<file path="src/rtl/fifo_arb_pkg.sv">
// ============================================================================
// Module      : fifo_arb_pkg
// Description : Shared types and the round-robin selection function for the
//               FIFO write-side arbiter and any future read-side scheduler.
// Revision    : 1.0 - initial release
// ============================================================================
`default_nettype none

package fifo_arb_pkg;

  // Arbiter state encoding: ARB = choose a producer, BUSY = stream its burst.
  typedef enum logic [0:0] {
    ST_ARB  = 1'b0,
    ST_BUSY = 1'b1
  } state_e;

  // Largest supported producer count; the selector works on this width.
  localparam int MAX_REQ = 16;

  // Round-robin pick: rotate the request vector so that position last+1 is
  // scanned first, take the lowest set bit, and map it back to an absolute
  // index. Returns -1 when no request is set. 'last' must be below 'n'.
  function automatic int rr_next(input logic [MAX_REQ-1:0] req,
                                 input int                 last,
                                 input int                 n);
    int res;
    int k;
    res = -1;
    // Walk from the farthest rotated position down to the nearest, so the
    // nearest set bit after 'last' is the one left in 'res'.
    for (int i = MAX_REQ; i >= 1; i--) begin
      if (i <= n) begin
        k = last + i;
        if (k >= n) k = k - n;
        if (req[4'(k)]) res = k;
      end
    end
    return res;
  endfunction

endpackage

`default_nettype wire

</file>
<file path="src/rtl/fifo_write_arbiter_rr_pick.sv">
// ============================================================================
// Module      : rr_pick
// Description : Combinational round-robin selector. Given the request vector
//               and the previous winner, returns the next winner and a valid.
// Revision    : 1.0 - initial release
// ============================================================================
`default_nettype none

module rr_pick
  import fifo_arb_pkg::*;
#(
  parameter int NUM_REQ_p  = 4,
  parameter int ID_WIDTH_p = $clog2(NUM_REQ_p)
) (
  input  logic [NUM_REQ_p-1:0]  req,
  input  logic [ID_WIDTH_p-1:0] last,
  output logic [ID_WIDTH_p-1:0] idx,
  output logic                  valid
);

  logic [MAX_REQ-1:0] req_wide;
  int                 sel;

  // Widen the request vector and run the shared selection function.
  always_comb begin
    req_wide                  = '0;
    req_wide[NUM_REQ_p-1:0]   = req;
    sel                       = rr_next(req_wide, int'(last), NUM_REQ_p);
    valid                     = (sel >= 0);
    idx                       = ID_WIDTH_p'(sel);
  end

endmodule

`default_nettype wire

</file>
<file path="src/rtl/fifo_write_arbiter.sv">
// ============================================================================
// Module      : fifo_write_arbiter
// Description : Round-robin write-side arbiter sharing one FIFO among
//               NUM_REQ_p producers with bounded bursts and owner tagging.
//               Never writes while the FIFO reports full.
// Revision    : 1.0 - initial release
// ============================================================================
`default_nettype none

module fifo_write_arbiter
  import fifo_arb_pkg::*;
#(
  parameter int NUM_REQ_p    = 4,
  parameter int DATA_WIDTH_p = 16,
  parameter int BURST_LEN_p  = 4,
  parameter int ID_WIDTH_p   = $clog2(NUM_REQ_p)
) (
  input  logic                             clk_i,
  input  logic                             rst_n_i,
  input  logic                             enable_i,
  input  logic [NUM_REQ_p-1:0]             req_i,
  input  logic [NUM_REQ_p*DATA_WIDTH_p-1:0] data_i,
  output logic [NUM_REQ_p-1:0]             ack_o,
  input  logic                             fifo_full_i,
  output logic                             fifo_write_o,
  output logic [ID_WIDTH_p+DATA_WIDTH_p-1:0] fifo_data_o,
  output logic [ID_WIDTH_p-1:0]            owner_o,
  output logic                             busy_o
);

  state_e                  state_q, state_d;
  logic [ID_WIDTH_p-1:0]   owner_q, owner_d;
  logic [ID_WIDTH_p-1:0]   last_owner_q, last_owner_d;
  logic [7:0]              burst_cnt_q, burst_cnt_d;

  logic [DATA_WIDTH_p-1:0] data_arr [NUM_REQ_p];
  logic [ID_WIDTH_p-1:0]   pick_idx;
  logic                    pick_valid;
  logic                    own_req;
  logic                    own_ack;

  // Split the flat producer bus into one word per producer.
  for (genvar k = 0; k < NUM_REQ_p; k++) begin : g_unpack
    assign data_arr[k] = data_i[k*DATA_WIDTH_p +: DATA_WIDTH_p];
  end

  rr_pick #(
    .NUM_REQ_p  (NUM_REQ_p),
    .ID_WIDTH_p (ID_WIDTH_p)
  ) u_rr_pick (
    .req   (req_i),
    .last  (last_owner_q),
    .idx   (pick_idx),
    .valid (pick_valid)
  );

  assign own_req     = req_i[owner_q];
  assign fifo_data_o = {owner_q, data_arr[owner_q]};
  assign owner_o     = owner_q;
  assign busy_o      = (state_q == ST_BUSY);

  // Next-state and output decode: grant in ARB, stream with stall in BUSY.
  always_comb begin
    state_d      = state_q;
    owner_d      = owner_q;
    last_owner_d = last_owner_q;
    burst_cnt_d  = burst_cnt_q;
    ack_o        = '0;
    fifo_write_o = 1'b0;
    own_ack      = 1'b0;

    case (state_q)
      ST_ARB: begin
        if (enable_i && pick_valid) begin
          owner_d     = pick_idx;
          burst_cnt_d = 8'd0;
          state_d     = ST_BUSY;
        end
      end
      ST_BUSY: begin
        // A full FIFO with the owner still requesting simply stalls here.
        own_ack = own_req & ~fifo_full_i & enable_i;
        if (own_ack) begin
          ack_o[owner_q] = 1'b1;
          fifo_write_o   = 1'b1;
          burst_cnt_d    = burst_cnt_q + 8'd1;
        end
        if ((own_ack && ((burst_cnt_q + 8'd1) == 8'(BURST_LEN_p))) ||
            !own_req || !enable_i) begin
          state_d      = ST_ARB;
          last_owner_d = owner_q;
        end
      end
      default: begin
        state_d = ST_ARB;
      end
    endcase
  end

  // State registers; reset makes producer 0 the first winner.
  always_ff @(posedge clk_i or negedge rst_n_i) begin
    if (!rst_n_i) begin
      state_q      <= ST_ARB;
      owner_q      <= '0;
      last_owner_q <= ID_WIDTH_p'(NUM_REQ_p - 1);
      burst_cnt_q  <= 8'd0;
    end else begin
      state_q      <= state_d;
      owner_q      <= owner_d;
      last_owner_q <= last_owner_d;
      burst_cnt_q  <= burst_cnt_d;
    end
  end

endmodule

`default_nettype wire

</file>
<file path="config.mk">
export PLATFORM = ihp-sg13g2
export DESIGN_NAME = fifo_write_arbiter
export DESIGN_NICKNAME = d
export VERILOG_FILES = /design/src/rtl/fifo_arb_pkg.sv /design/src/rtl/fifo_write_arbiter_rr_pick.sv /design/src/rtl/fifo_write_arbiter.sv
export SDC_FILE = /design/constraint.sdc
export NUM_CORES = 1
export LEC_CHECK = 0
export ABC_AREA = 1
export BUFFER_PORTS_ARGS = -buffer_cell sg13g2_buf_2
export CORE_UTILIZATION = 39
export DETAILED_ROUTE_END_ITERATION = 12
export PLACE_DENSITY = 0.78
export SLEW_MARGIN = 30
export SYNTH_ARGS = -nofsm -noshare
export SYNTH_HDL_FRONTEND = slang
export SYNTH_SLANG_ARGS = --single-unit
</file>
<file path="constraint.sdc">
create_clock -name clk_i -period 1.3 [get_ports clk_i]
set_clock_uncertainty 0.15 [all_clocks]
set_input_delay 0.26 -clock clk_i [delete_from_list [all_inputs] [get_ports clk_i]]
set_output_delay 0.26 -clock clk_i [all_outputs]
set_load 0.03 [all_outputs]
</file>
==> impl_metrics.ini, run 1 <==
[power_and_ir_drop]
comb_power_share = 0.711
power_switching_mw = 1.427
vdd.ir_drop.worst_mv = 11.29
p_total_mw = 3.333
static-leakage-power_nw = 134.6
power.density_cell_area_nw_per_um2 = 891.3
internal_power_mw = 1.905
sw_ratio = 0.4282
sequentialPowerShare = 0.238
clock_power_share = 0.051

[outcome]
run_status = finished, violations left
violated_checks = negative setup slack

[synthesis]
mappedNetlistArea_um2 = 2132
xor_and_xnor_fraction_of_the_mapped_netlist_area = 0.02044
synth_simple_gate_area_share = 0.3185
synth-compound-area-share = 0.2617
yosysUniqueCellTypes = 23
synth.largest_area_cell = sg13g2_dfrbpq_1
synth.top_cells.by_area = sg13g2_dfrbpq_1 (30%), sg13g2_a22oi_1 (18%), sg13g2_nand2_1 (14%), sg13g2_o21ai_1 (6.4%), sg13g2_inv_1 (4.1%)
synth.avg_cell_area_um2 = 11.84
yosysSeqAreaShare = 0.2989
synth-seq-cells = 13
postSynthCellCount = 180
yosys_most_used_dff = sg13g2_dfrbpq_1
yosysWarningCount = 1
synth_comb_area_leader = simple AND/OR/NAND/NOR gates
synthesized_netlist_net_count = 252
area_share_of_the_largest_cell_type_after_synthesis = 0.2989
post_synth_mux_area_share = 0

[clocking]
clkLatencyLatePin_ns = 0.17
ctsLongestPathBuffers = 2
tritoncts = built
path_clk_slew_ns = 0.05
cts_max_level = 1
cts_inserted_buffers = 3
root_buffer = sg13g2_buf_4
clock_sinks = 13

[worst_setup_path]
ff2ff_setup_slack_ns = -0.03
path_class = register to output pin
cp-start-kind = register
critical_path_arrival_ns = 1.07
critical_path_required_ns = 0.89
timing.critical_path.fanout_max = 5
endpoint_kind = output pin

[layout]
finish.cell_count_without_fillers = 324
n_antenna_cell = 0
area.growth.synth_to_final_pct = 75.40
layout.nets = 397
final_util = 0.7090
drive_gt1_frac = 0.4599

[route]
dr.first_iter.drc_count = 93
post-route-drc-count = 0
drt-metal2-wl_mm = 4.389
via_count = 1776
routed-wl-metal4_um = 233
antenna_violating_nets_post_route = 0
firstDrtPassIters = 4
routed_wirelength_mm = 7.498
detailroute.wirelength.metal3_mm = 2.874
avgViaCountPerCell = 5.481
avgRoutedWirePerCell_um = 23.14

[sta]
final_min_period_over_clock_period = 1.136
max-slew-margin-rel = 0.9247
finalWorstSetupSlack_ns = -0.1762
fin_tns_setup_ns = -2.658
hold_ws_ns = 0.1700
fin_crit_ns = 1.476
rsz_0062_raised_after_global_routing = true
final_max_slew_viol_count = 0
final_setup_vio_count = 26
tightestPinTransition_ns = 0.1887
pins_over_their_fanout_limit = 0
report.final.hold_viol_count = 0
clock.fmax_mhz = 677.4

[global_route]
grt.overflow.total = 0
grt_antenna_before_repair = 0
grt_pass1_wl_mm = 11.53
grt_overall_usage = 0.08446
grt_start_max_net_pins = 9
via_count_of_the_first_global_routing_pass = 1755

[floorplan]
core_box_area_um2 = 5274
design.die.area_um2 = 11870
die-width_um = 108.9
taps = 0
die_height_um = 108.9
start_util = 0.4042
row_count = 19
top_level_ports = 98

[placed_design]
dp_cells = 305
place.detailed.hpwl_mm = 6.199
finalWeightedCongestion = 0.6081
port_buffers = 97

[job]
drv_cap = 0

[hold_path]
min_path_type = input port to async pin
## cells in the mapped netlist, types with 2 or more instances
| master | instances |
|---|---|
| sg13g2_buf_8 | 2 |
| sg13g2_buf_1 | 6 |
| sg13g2_nand3_1 | 7 |
| sg13g2_nor2_2 | 3 |
| sg13g2_nand2_2 | 4 |
| sg13g2_nand2b_1 | 6 |
| sg13g2_nor3_1 | 4 |
| sg13g2_nor2b_1 | 3 |
| sg13g2_inv_4 | 2 |
| sg13g2_a21oi_1 | 3 |
| sg13g2_o21ai_1 | 15 |
| sg13g2_inv_2 | 2 |
| sg13g2_a22oi_1 | 35 |
| sg13g2_xnor2_1 | 3 |
| sg13g2_nand2_1 | 40 |
| sg13g2_inv_1 | 16 |
| sg13g2_nor2_1 | 11 |
| sg13g2_dfrbpq_1 | 13 |
## worst paths after layout
| check | depth (start not counted) | startpoint | end |
|---|---|---|---|
| max in group asynchronous | 2 | rst_n_i | burst_cnt_q[4] |
| hold reg to reg | 2 | burst_cnt_q[7] | burst_cnt_q[7] |
| hold / removal | 1 | rst_n_i | burst_cnt_q[6] |
| setup / recovery | 10 | owner_o[0] | ack_o[2] |
| setup reg to reg | 10 | burst_cnt_q[0] | last_owner_q[0] |
| min in group clk_i | 2 | burst_cnt_q[7] | burst_cnt_q[7] |
## worst max-delay path: stages (launching register included)
cell and delay (ns):
sg13g2_dfrbpq_2 0.21, sg13g2_inv_4 0.04, sg13g2_nand2_2 0.05, sg13g2_inv_2 0.03, sg13g2_a22oi_1 0.06, sg13g2_a21oi_2 0.11, sg13g2_nand2_2 0.06, sg13g2_nor2_2 0.10
sg13g2_inv_4 0.06, sg13g2_nor2_2 0.08, sg13g2_buf_8 0.10
## layer usage
metal / part of all wire / vias up / track usage
Metal5: 0 / - / 0
Metal4: 0.031 / 0 / 0
Metal3: 0.38 / 36 / 0.1138
Metal2: 0.59 / 816 / 0.2421
Metal1: - / 924 / -
## state kept, by name (all words and copies together), names as in the netlist
signal and cells:
owner_o 2, last_owner_q 2, busy_o 1, burst_cnt_q 8
## repair_timing
item | in CTS | in global routing
endpoints found under the hold margin | 0 | 0
hold buffers | 0 | 0
setup buffers | 12 | 6
resized for setup | 43 | 14
pin swaps | 15 | 16
endpoints found under the setup margin | 24 | 34
## cell type report
| type | instances | area [um^2] |
|---|---|---|
| fill | 243 | 1535 |
| multi-input combinational | 139 | 1330 |
| inverter | 20 | 128.8 |
| sequential | 13 | 644.1 |
| clock buffer | 3 | 43.55 |
| clock inverter | 1 | 5.443 |
| timing repair buffer | 148 | 1588 |
## metrics by stage
step	area (um^2)	setup slack, ns
after CTS	3665	-0.1806
after floorplan	2165	-0.1935
final	3739	-0.1762
after global routing	3739	-0.2597
after global placement	3244	-0.03217
after detailed placement	3244	-0.04359
## cell families after synthesis
group                  after synthesis
AND/OR/NAND/NOR                     82
AO/OA/AOI/OAI                       54
buffers and inverters               28
flip-flops                          13
XOR/XNOR                             3
## power groups by stage
| stage | sequential (mW) | clock (mW) | combinational [mW] |
|---|---|---|---|
| after CTS | 0.790 | 0.172 | 2.26 |
| final | 0.793 | 0.169 | 2.37 |
| after floorplan | 0.814 | 0 | 1.15 |
| after global placement | 0.790 | 0 | 1.84 |
| after detailed placement | 0.793 | 0 | 1.85 |
| after global routing | 0.806 | 0.185 | 2.55 |
## placed cells by master, fill, tap and decap left out
cell             Yosys  final
sg13g2_nand4_1       1      1
sg13g2_inv_2         2      2
sg13g2_inv_1        16     16
sg13g2_nand2_2       4     12
sg13g2_nor4_1        1      1
sg13g2_nand2b_1      6      6
sg13g2_dfrbpq_2      0      4
sg13g2_xnor2_1       3      3
sg13g2_nor2b_1       3      1
sg13g2_o21ai_1      15     15
sg13g2_a21oi_2       1      2
sg13g2_a21oi_1       3      2
sg13g2_dfrbpq_1     13      9
sg13g2_inv_4         2      3
sg13g2_nor2_1       11      9
sg13g2_buf_1         6     33
sg13g2_buf_2         0     88
sg13g2_nor3_1        4      4
sg13g2_buf_16        0      1
sg13g2_nor3_2        1      1
sg13g2_buf_8         2     14
sg13g2_nand2_1      40     32
sg13g2_nand3b_1      1      1
sg13g2_nor2_2        3      5
sg13g2_a22oi_1      35     35
sg13g2_nor2b_2       0      2
sg13g2_buf_4         0     15
sg13g2_nand3_1       7      7
(Power assumes the default switching activity.)
==> run 2: changes to the inputs <==
==> constraint.sdc (replaced) <==
create_clock -name clk_i -period 1.3 [get_ports clk_i]
set_clock_uncertainty 0.15 [all_clocks]
set_input_delay 0.195 -clock clk_i [delete_from_list [all_inputs] [get_ports clk_i]]
set_output_delay 0.195 -clock clk_i [all_outputs]
set_load 0.03 [all_outputs]
==> impl_metrics.ini, run 2 (same netlist as run 1, synthesis figures left out) <==
[outcome]
run_status = finished, violations left
violated_checks = negative setup slack

[layout]
most_common_cell_after_layout_fill_and_taps_aside = sg13g2_buf_2
layout.cells.most_common_list = sg13g2_buf_2 (83), sg13g2_buf_1 (37), sg13g2_a22oi_1 (35), sg13g2_nand2_1 (35), sg13g2_buf_4 (18)
layout.nets = 400
area.growth.synth_to_final_pct = 76.51
drive_gt1_frac = 0.4434
final_util = 0.7135
area_occupied_by_multi_input_gates_um2 = 1326
largest_register_ff_count = 8
n_antenna_cell = 0
max_flop_register = burst_cnt_q
filler_cells_inserted = 251
final-seq-area_um2 = 642.3
finalInstanceArea_um2 = 3763

[placed_design]
finalWeightedCongestion = 0.6195
placed_area_um2 = 3166
place.detailed.hpwl_mm = 6.059
port_buffers = 97

[global_route]
gr-usage-metal3 = 0.1114
grt_overall_usage = 0.07852
grt_antenna_before_repair = 0
grt_use_metal4 = 0
grt_util_metal2 = 0.2175
grt.overflow.total = 0
grt-busiest-layer = Metal2
grt_pass1_wl_mm = 10.79
grt_start_max_net_pins = 9
via_count_of_the_first_global_routing_pass = 1653

[floorplan]
row_count = 19
die_height_um = 108.9
taps = 0
start_util = 0.4042
design.die.area_um2 = 11870
die-width_um = 108.9
core_box_area_um2 = 5274
top_level_ports = 98

[worst_setup_path]
path_class = register to output pin
cp-start-kind = register
critical_path_required_ns = 0.95
endpoint_kind = output pin
timing.critical_path.fanout_max = 7
critical_path_arrival_ns = 1.13
r2r.worst_path.cells = 13

[power_and_ir_drop]
sequentialPowerShare = 0.239
internal_power_mw = 1.886
comb_power_share = 0.710
power_switching_mw = 1.427
vdd.ir_drop.worst_mv = 14.50
power.density_cell_area_nw_per_um2 = 880.6
clock_power_share = 0.051
sw_ratio = 0.4307
static-leakage-power_nw = 130.0

[route]
avgViaCountPerCell = 5.606
firstDrtPassIters = 4
routed_wirelength_mm = 7.456
via_count = 1833
dr.first_iter.drc_count = 108
post-route-drc-count = 0
avgRoutedWirePerCell_um = 22.80
antenna_violating_nets_post_route = 0

[sta]
tightestPinTransition_ns = 0.2192
final_max_slew_viol_count = 0
final_setup_vio_count = 31
finalWorstSetupSlack_ns = -0.1766
final_min_period_over_clock_period = 1.136
fin_crit_ns = 1.477
pins_over_their_fanout_limit = 0
report.final.hold_viol_count = 0
max-slew-margin-rel = 0.9126
rsz_0062_raised_after_global_routing = true
clock.fmax_mhz = 677.2
fin_tns_setup_ns = -2.640

[clocking]
clkLatencyLatePin_ns = 0.17
path_clk_slew_ns = 0.05
clock_sinks = 13
cts_max_level = 1
ctsLongestPathBuffers = 2
tritoncts = built
cts_inserted_buffers = 3
root_buffer = sg13g2_buf_4

[job]
drv_cap = 0

[hold_path]
min_path_type = input port to async pin
run 2: changes by cell type in the layout (fill, tap and decap cells not counted):
cell / previous run / this run
sg13g2_buf_1: 33 / 37
sg13g2_nor3_1: 4 / 3
sg13g2_buf_16: 1 / 0
sg13g2_nand2_2: 12 / 9
sg13g2_nor3_2: 1 / 2
sg13g2_buf_4: 15 / 18
sg13g2_nand2_1: 32 / 35
sg13g2_dfrbpq_1: 9 / 10
sg13g2_dfrbpq_2: 4 / 3
sg13g2_buf_2: 88 / 83
sg13g2_buf_8: 14 / 16
run 2: final timing paths:
path / from / to / slack, ns
max: owner_o[1] / ack_o[2] / -0.18
min: rst_n_i / burst_cnt_q[0] / 0.09
max reg2reg: owner_o[1] / burst_cnt_q[1] / -0.16
min reg2reg: burst_cnt_q[7] / burst_cnt_q[7] / 0.17
max in group asynchronous: rst_n_i / owner_o[1] / 0.62
min in group clk_i: burst_cnt_q[7] / burst_cnt_q[7] / 0.17
run 2: area by class of cell:
cell class,count,share of cell area
inverters,20,0.03423
clock inverters,1,0.001446
clock buffers,3,0.01157
multi-input cells,139,0.3525
repair buffers,151,0.4296
flip-flops and latches,13,0.1707
run 2: power groups by stage:
stage	clock [mW]	combinational, mW	sequential [mW]
final	0.168	2.35	0.793
after global routing	0.185	2.53	0.805
after CTS	0.172	2.10	0.787
after detailed placement	0	1.77	0.795
after global placement	0	1.76	0.793
after floorplan	0	1.15	0.812
run 2: routing by layer:
layer,part of all wire,wire (um)
Metal3,0.37,2778
Metal2,0.60,4481
Metal4,0.023,175
Metal5,0.0027,20
run 2: worst max-delay path: stages, from the launching register on:
cell	delay [ns]
sg13g2_dfrbpq_2	0.24
sg13g2_nand2_2	0.07
sg13g2_inv_2	0.04
sg13g2_a22oi_1	0.07
sg13g2_a21oi_2	0.12
sg13g2_nand2_2	0.07
sg13g2_nor2_2	0.11
sg13g2_inv_4	0.07
sg13g2_nor2_2	0.08
sg13g2_buf_8	0.09
run 2: through the flow:
step           hold WS, ns  setup WS, ns  cells  power [mW]
3_3_place_gp        0.1448      0.002370    298       2.556
5_1_grt            0.09408       -0.2612    327       3.518
4_1_cts            0.08863       -0.1733    316       3.061
3_5_place_dp        0.1519      -0.04984    298       2.566
2_1_floorplan       0.1288       -0.1375    180       1.961
6_report           0.09320       -0.1766    327       3.314
run 2: timing repair:
item | in CTS | in global routing
pin swaps | 7 | 14
gates resized for setup | 45 | 19
setup endpoints to repair | 27 | 34
setup buffers | 15 | 11
hold buffers | 0 | 0
==> run 3: changes to the inputs <==
--- a/config.mk
+++ b/config.mk
@@ -7,9 +7,10 @@
 export LEC_CHECK = 0
 export ABC_AREA = 1
 export BUFFER_PORTS_ARGS = -buffer_cell sg13g2_buf_2
-export CORE_UTILIZATION = 39
+export CORE_UTILIZATION = 43
 export DETAILED_ROUTE_END_ITERATION = 12
-export PLACE_DENSITY = 0.78
+export PLACE_DENSITY = 0.81
+export RECOVER_POWER = 50
 export SLEW_MARGIN = 30
 export SYNTH_ARGS = -nofsm -noshare
 export SYNTH_HDL_FRONTEND = slang
==> constraint.sdc (replaced) <==
create_clock -name clk_i -period 1.6 [get_ports clk_i]
set_clock_uncertainty 0.15 [all_clocks]
set_input_delay 0.24 -clock clk_i [delete_from_list [all_inputs] [get_ports clk_i]]
set_output_delay 0.24 -clock clk_i [all_outputs]
set_load 0.03 [all_outputs]
==> impl_metrics.ini, run 3 (same netlist as run 1, synthesis figures left out) <==
[outcome]
run_status = finished clean

[floorplan]
die-width_um = 105.4
design.die.area_um2 = 11110
core_box_area_um2 = 4768
top_level_ports = 98
die_height_um = 105.4
start_util = 0.4471
row_count = 18
taps = 0

[global_route]
grt_start_max_net_pins = 9
via_count_of_the_first_global_routing_pass = 1531
grt_pass1_wl_mm = 10.27
grt.overflow.total = 0
grt_overall_usage = 0.08329
grt_antenna_before_repair = 0

[route]
dr.first_iter.drc_count = 93
routed_wirelength_mm = 7.052
firstDrtPassIters = 6
post-route-drc-count = 0
via_count = 1661
avgViaCountPerCell = 5.611
antenna_violating_nets_post_route = 0
avgRoutedWirePerCell_um = 23.82

[layout]
largest_register_ff_count = 8
drive_gt1_frac = 0.4054
max_flop_register = burst_cnt_q
layout.cells.most_common_list = sg13g2_buf_2 (93), sg13g2_nand2_1 (38), sg13g2_a22oi_1 (35)
most_common_cell_after_layout_fill_and_taps_aside = sg13g2_buf_2
n_antenna_cell = 0
area.growth.synth_to_final_pct = 49.53
layout.nets = 369

[clocking]
root_buffer = sg13g2_buf_4
cts_inserted_buffers = 3
clkLatencyLatePin_ns = 0.17
clock_sinks = 13
ctsLongestPathBuffers = 2
cts_hold_buffers = 0
cts_max_level = 1
path_clk_slew_ns = 0.05
tritoncts = built

[power_and_ir_drop]
comb_power_share = 0.644
power_switching_mw = 1.059
static-leakage-power_nw = 116.3
internal_power_mw = 1.157
power.density_cell_area_nw_per_um2 = 695.1
sequentialPowerShare = 0.294
vdd.ir_drop.worst_mv = 11.08
clock_power_share = 0.062
sw_ratio = 0.4778

[sta]
fin_crit_ns = 1.524
max-slew-margin-rel = 0.9224
tightestPinTransition_ns = 0.1945
clock.fmax_mhz = 656.0
final_min_period_over_clock_period = 0.9527
hold_ws_ns = 0.1660
report.final.hold_viol_count = 0
fin_tns_setup_ns = 0
final_setup_vio_count = 0
final_max_slew_viol_count = 0
pins_over_their_fanout_limit = 0

[worst_setup_path]
path_class = register to output pin
endpoint_kind = output pin
timing.critical_path.fanout_max = 7
cp-start-kind = register
critical_path_required_ns = 1.21
critical_path_arrival_ns = 1.13

[placed_design]
port_buffers = 97
place.detailed.hpwl_mm = 6.015
finalWeightedCongestion = 0.5222

[job]
drv_cap = 0

[hold_path]
min_path_type = register to register
## run 3: cell count changes in the layout (fill, tap and decap cells not counted), sizes merged
cell / previous run / this run
buf: 154 / 123
## run 3: power by group through the flow
stage | sequential (mW) | clock [mW] | combinational [mW]
floorplan | 0.654 | 0 | 0.916
global placement | 0.645 | 0 | 1.36
detailed placement | 0.651 | 0 | 1.37
CTS | 0.650 | 0.142 | 1.38
global route | 0.662 | 0.159 | 1.55
finish | 0.651 | 0.138 | 1.43
## run 3: layout make-up
class,instances,area [um^2]
timing repair buffer,120,1071
sequential,13,640.5
inverter,20,128.8
clock buffer,3,43.55
multi-input combinational,139,1299
fill,270,1580
clock inverter,1,5.443
## run 3: worst max-delay path, stage by stage (launching register included)
cell	delay (ns)
sg13g2_dfrbpq_2	0.23
sg13g2_nand2_2	0.08
sg13g2_inv_2	0.07
sg13g2_buf_1	0.14
sg13g2_buf_1	0.17
sg13g2_a22oi_1	0.10
sg13g2_nand2_1	0.05
sg13g2_buf_2	0.12
## run 3: repair_timing
item | 4_1_cts | 5_1_grt
gates resized for setup | 2 | 11
endpoints found under the setup margin | 11 | 14
pin swaps | 2 | 8
setup buffers | 3 | 8
## run 3: path summary, 6_finish.rpt
check                                     from         endpoint  slack (ns)  depth (start not counted)
worst max-delay path                owner_o[1]   fifo_data_o[4]        0.08                          7
min in group asynchronous              rst_n_i   burst_cnt_q[0]        0.23                          1
worst min register to register  burst_cnt_q[7]   burst_cnt_q[7]        0.17                          2
max in group asynchronous              rst_n_i       owner_o[1]        0.81                          2
worst min-delay path            burst_cnt_q[7]   burst_cnt_q[7]        0.17                          2
worst max register to register  burst_cnt_q[0]  last_owner_q[0]        0.16                         10
## run 3: per-layer routing
layer | up-vias | GRT usage | wire length (um)
Metal1 | 867 | - | -
Metal2 | 743 | 0.2200 | 3735
Metal3 | 49 | 0.1250 | 2972
Metal4 | 2 | 0 | 334
Metal5 | - | 0 | 10
## run 3: per-stage QoR
step	util	instances	worst slack (ns)	area (um^2)	total power, mW
3_3_place_gp	0.6324	281	0.1601	3016	2.005
4_1_cts	0.6480	288	0.01883	3090	2.175
6_report	0.6686	296	0.07563	3188	2.216
2_1_floorplan	-	180	-0.04215	2132	1.570
5_1_grt	0.6686	296	-0.02165	3188	2.367
3_5_place_dp	0.6324	281	0.1114	3016	2.022
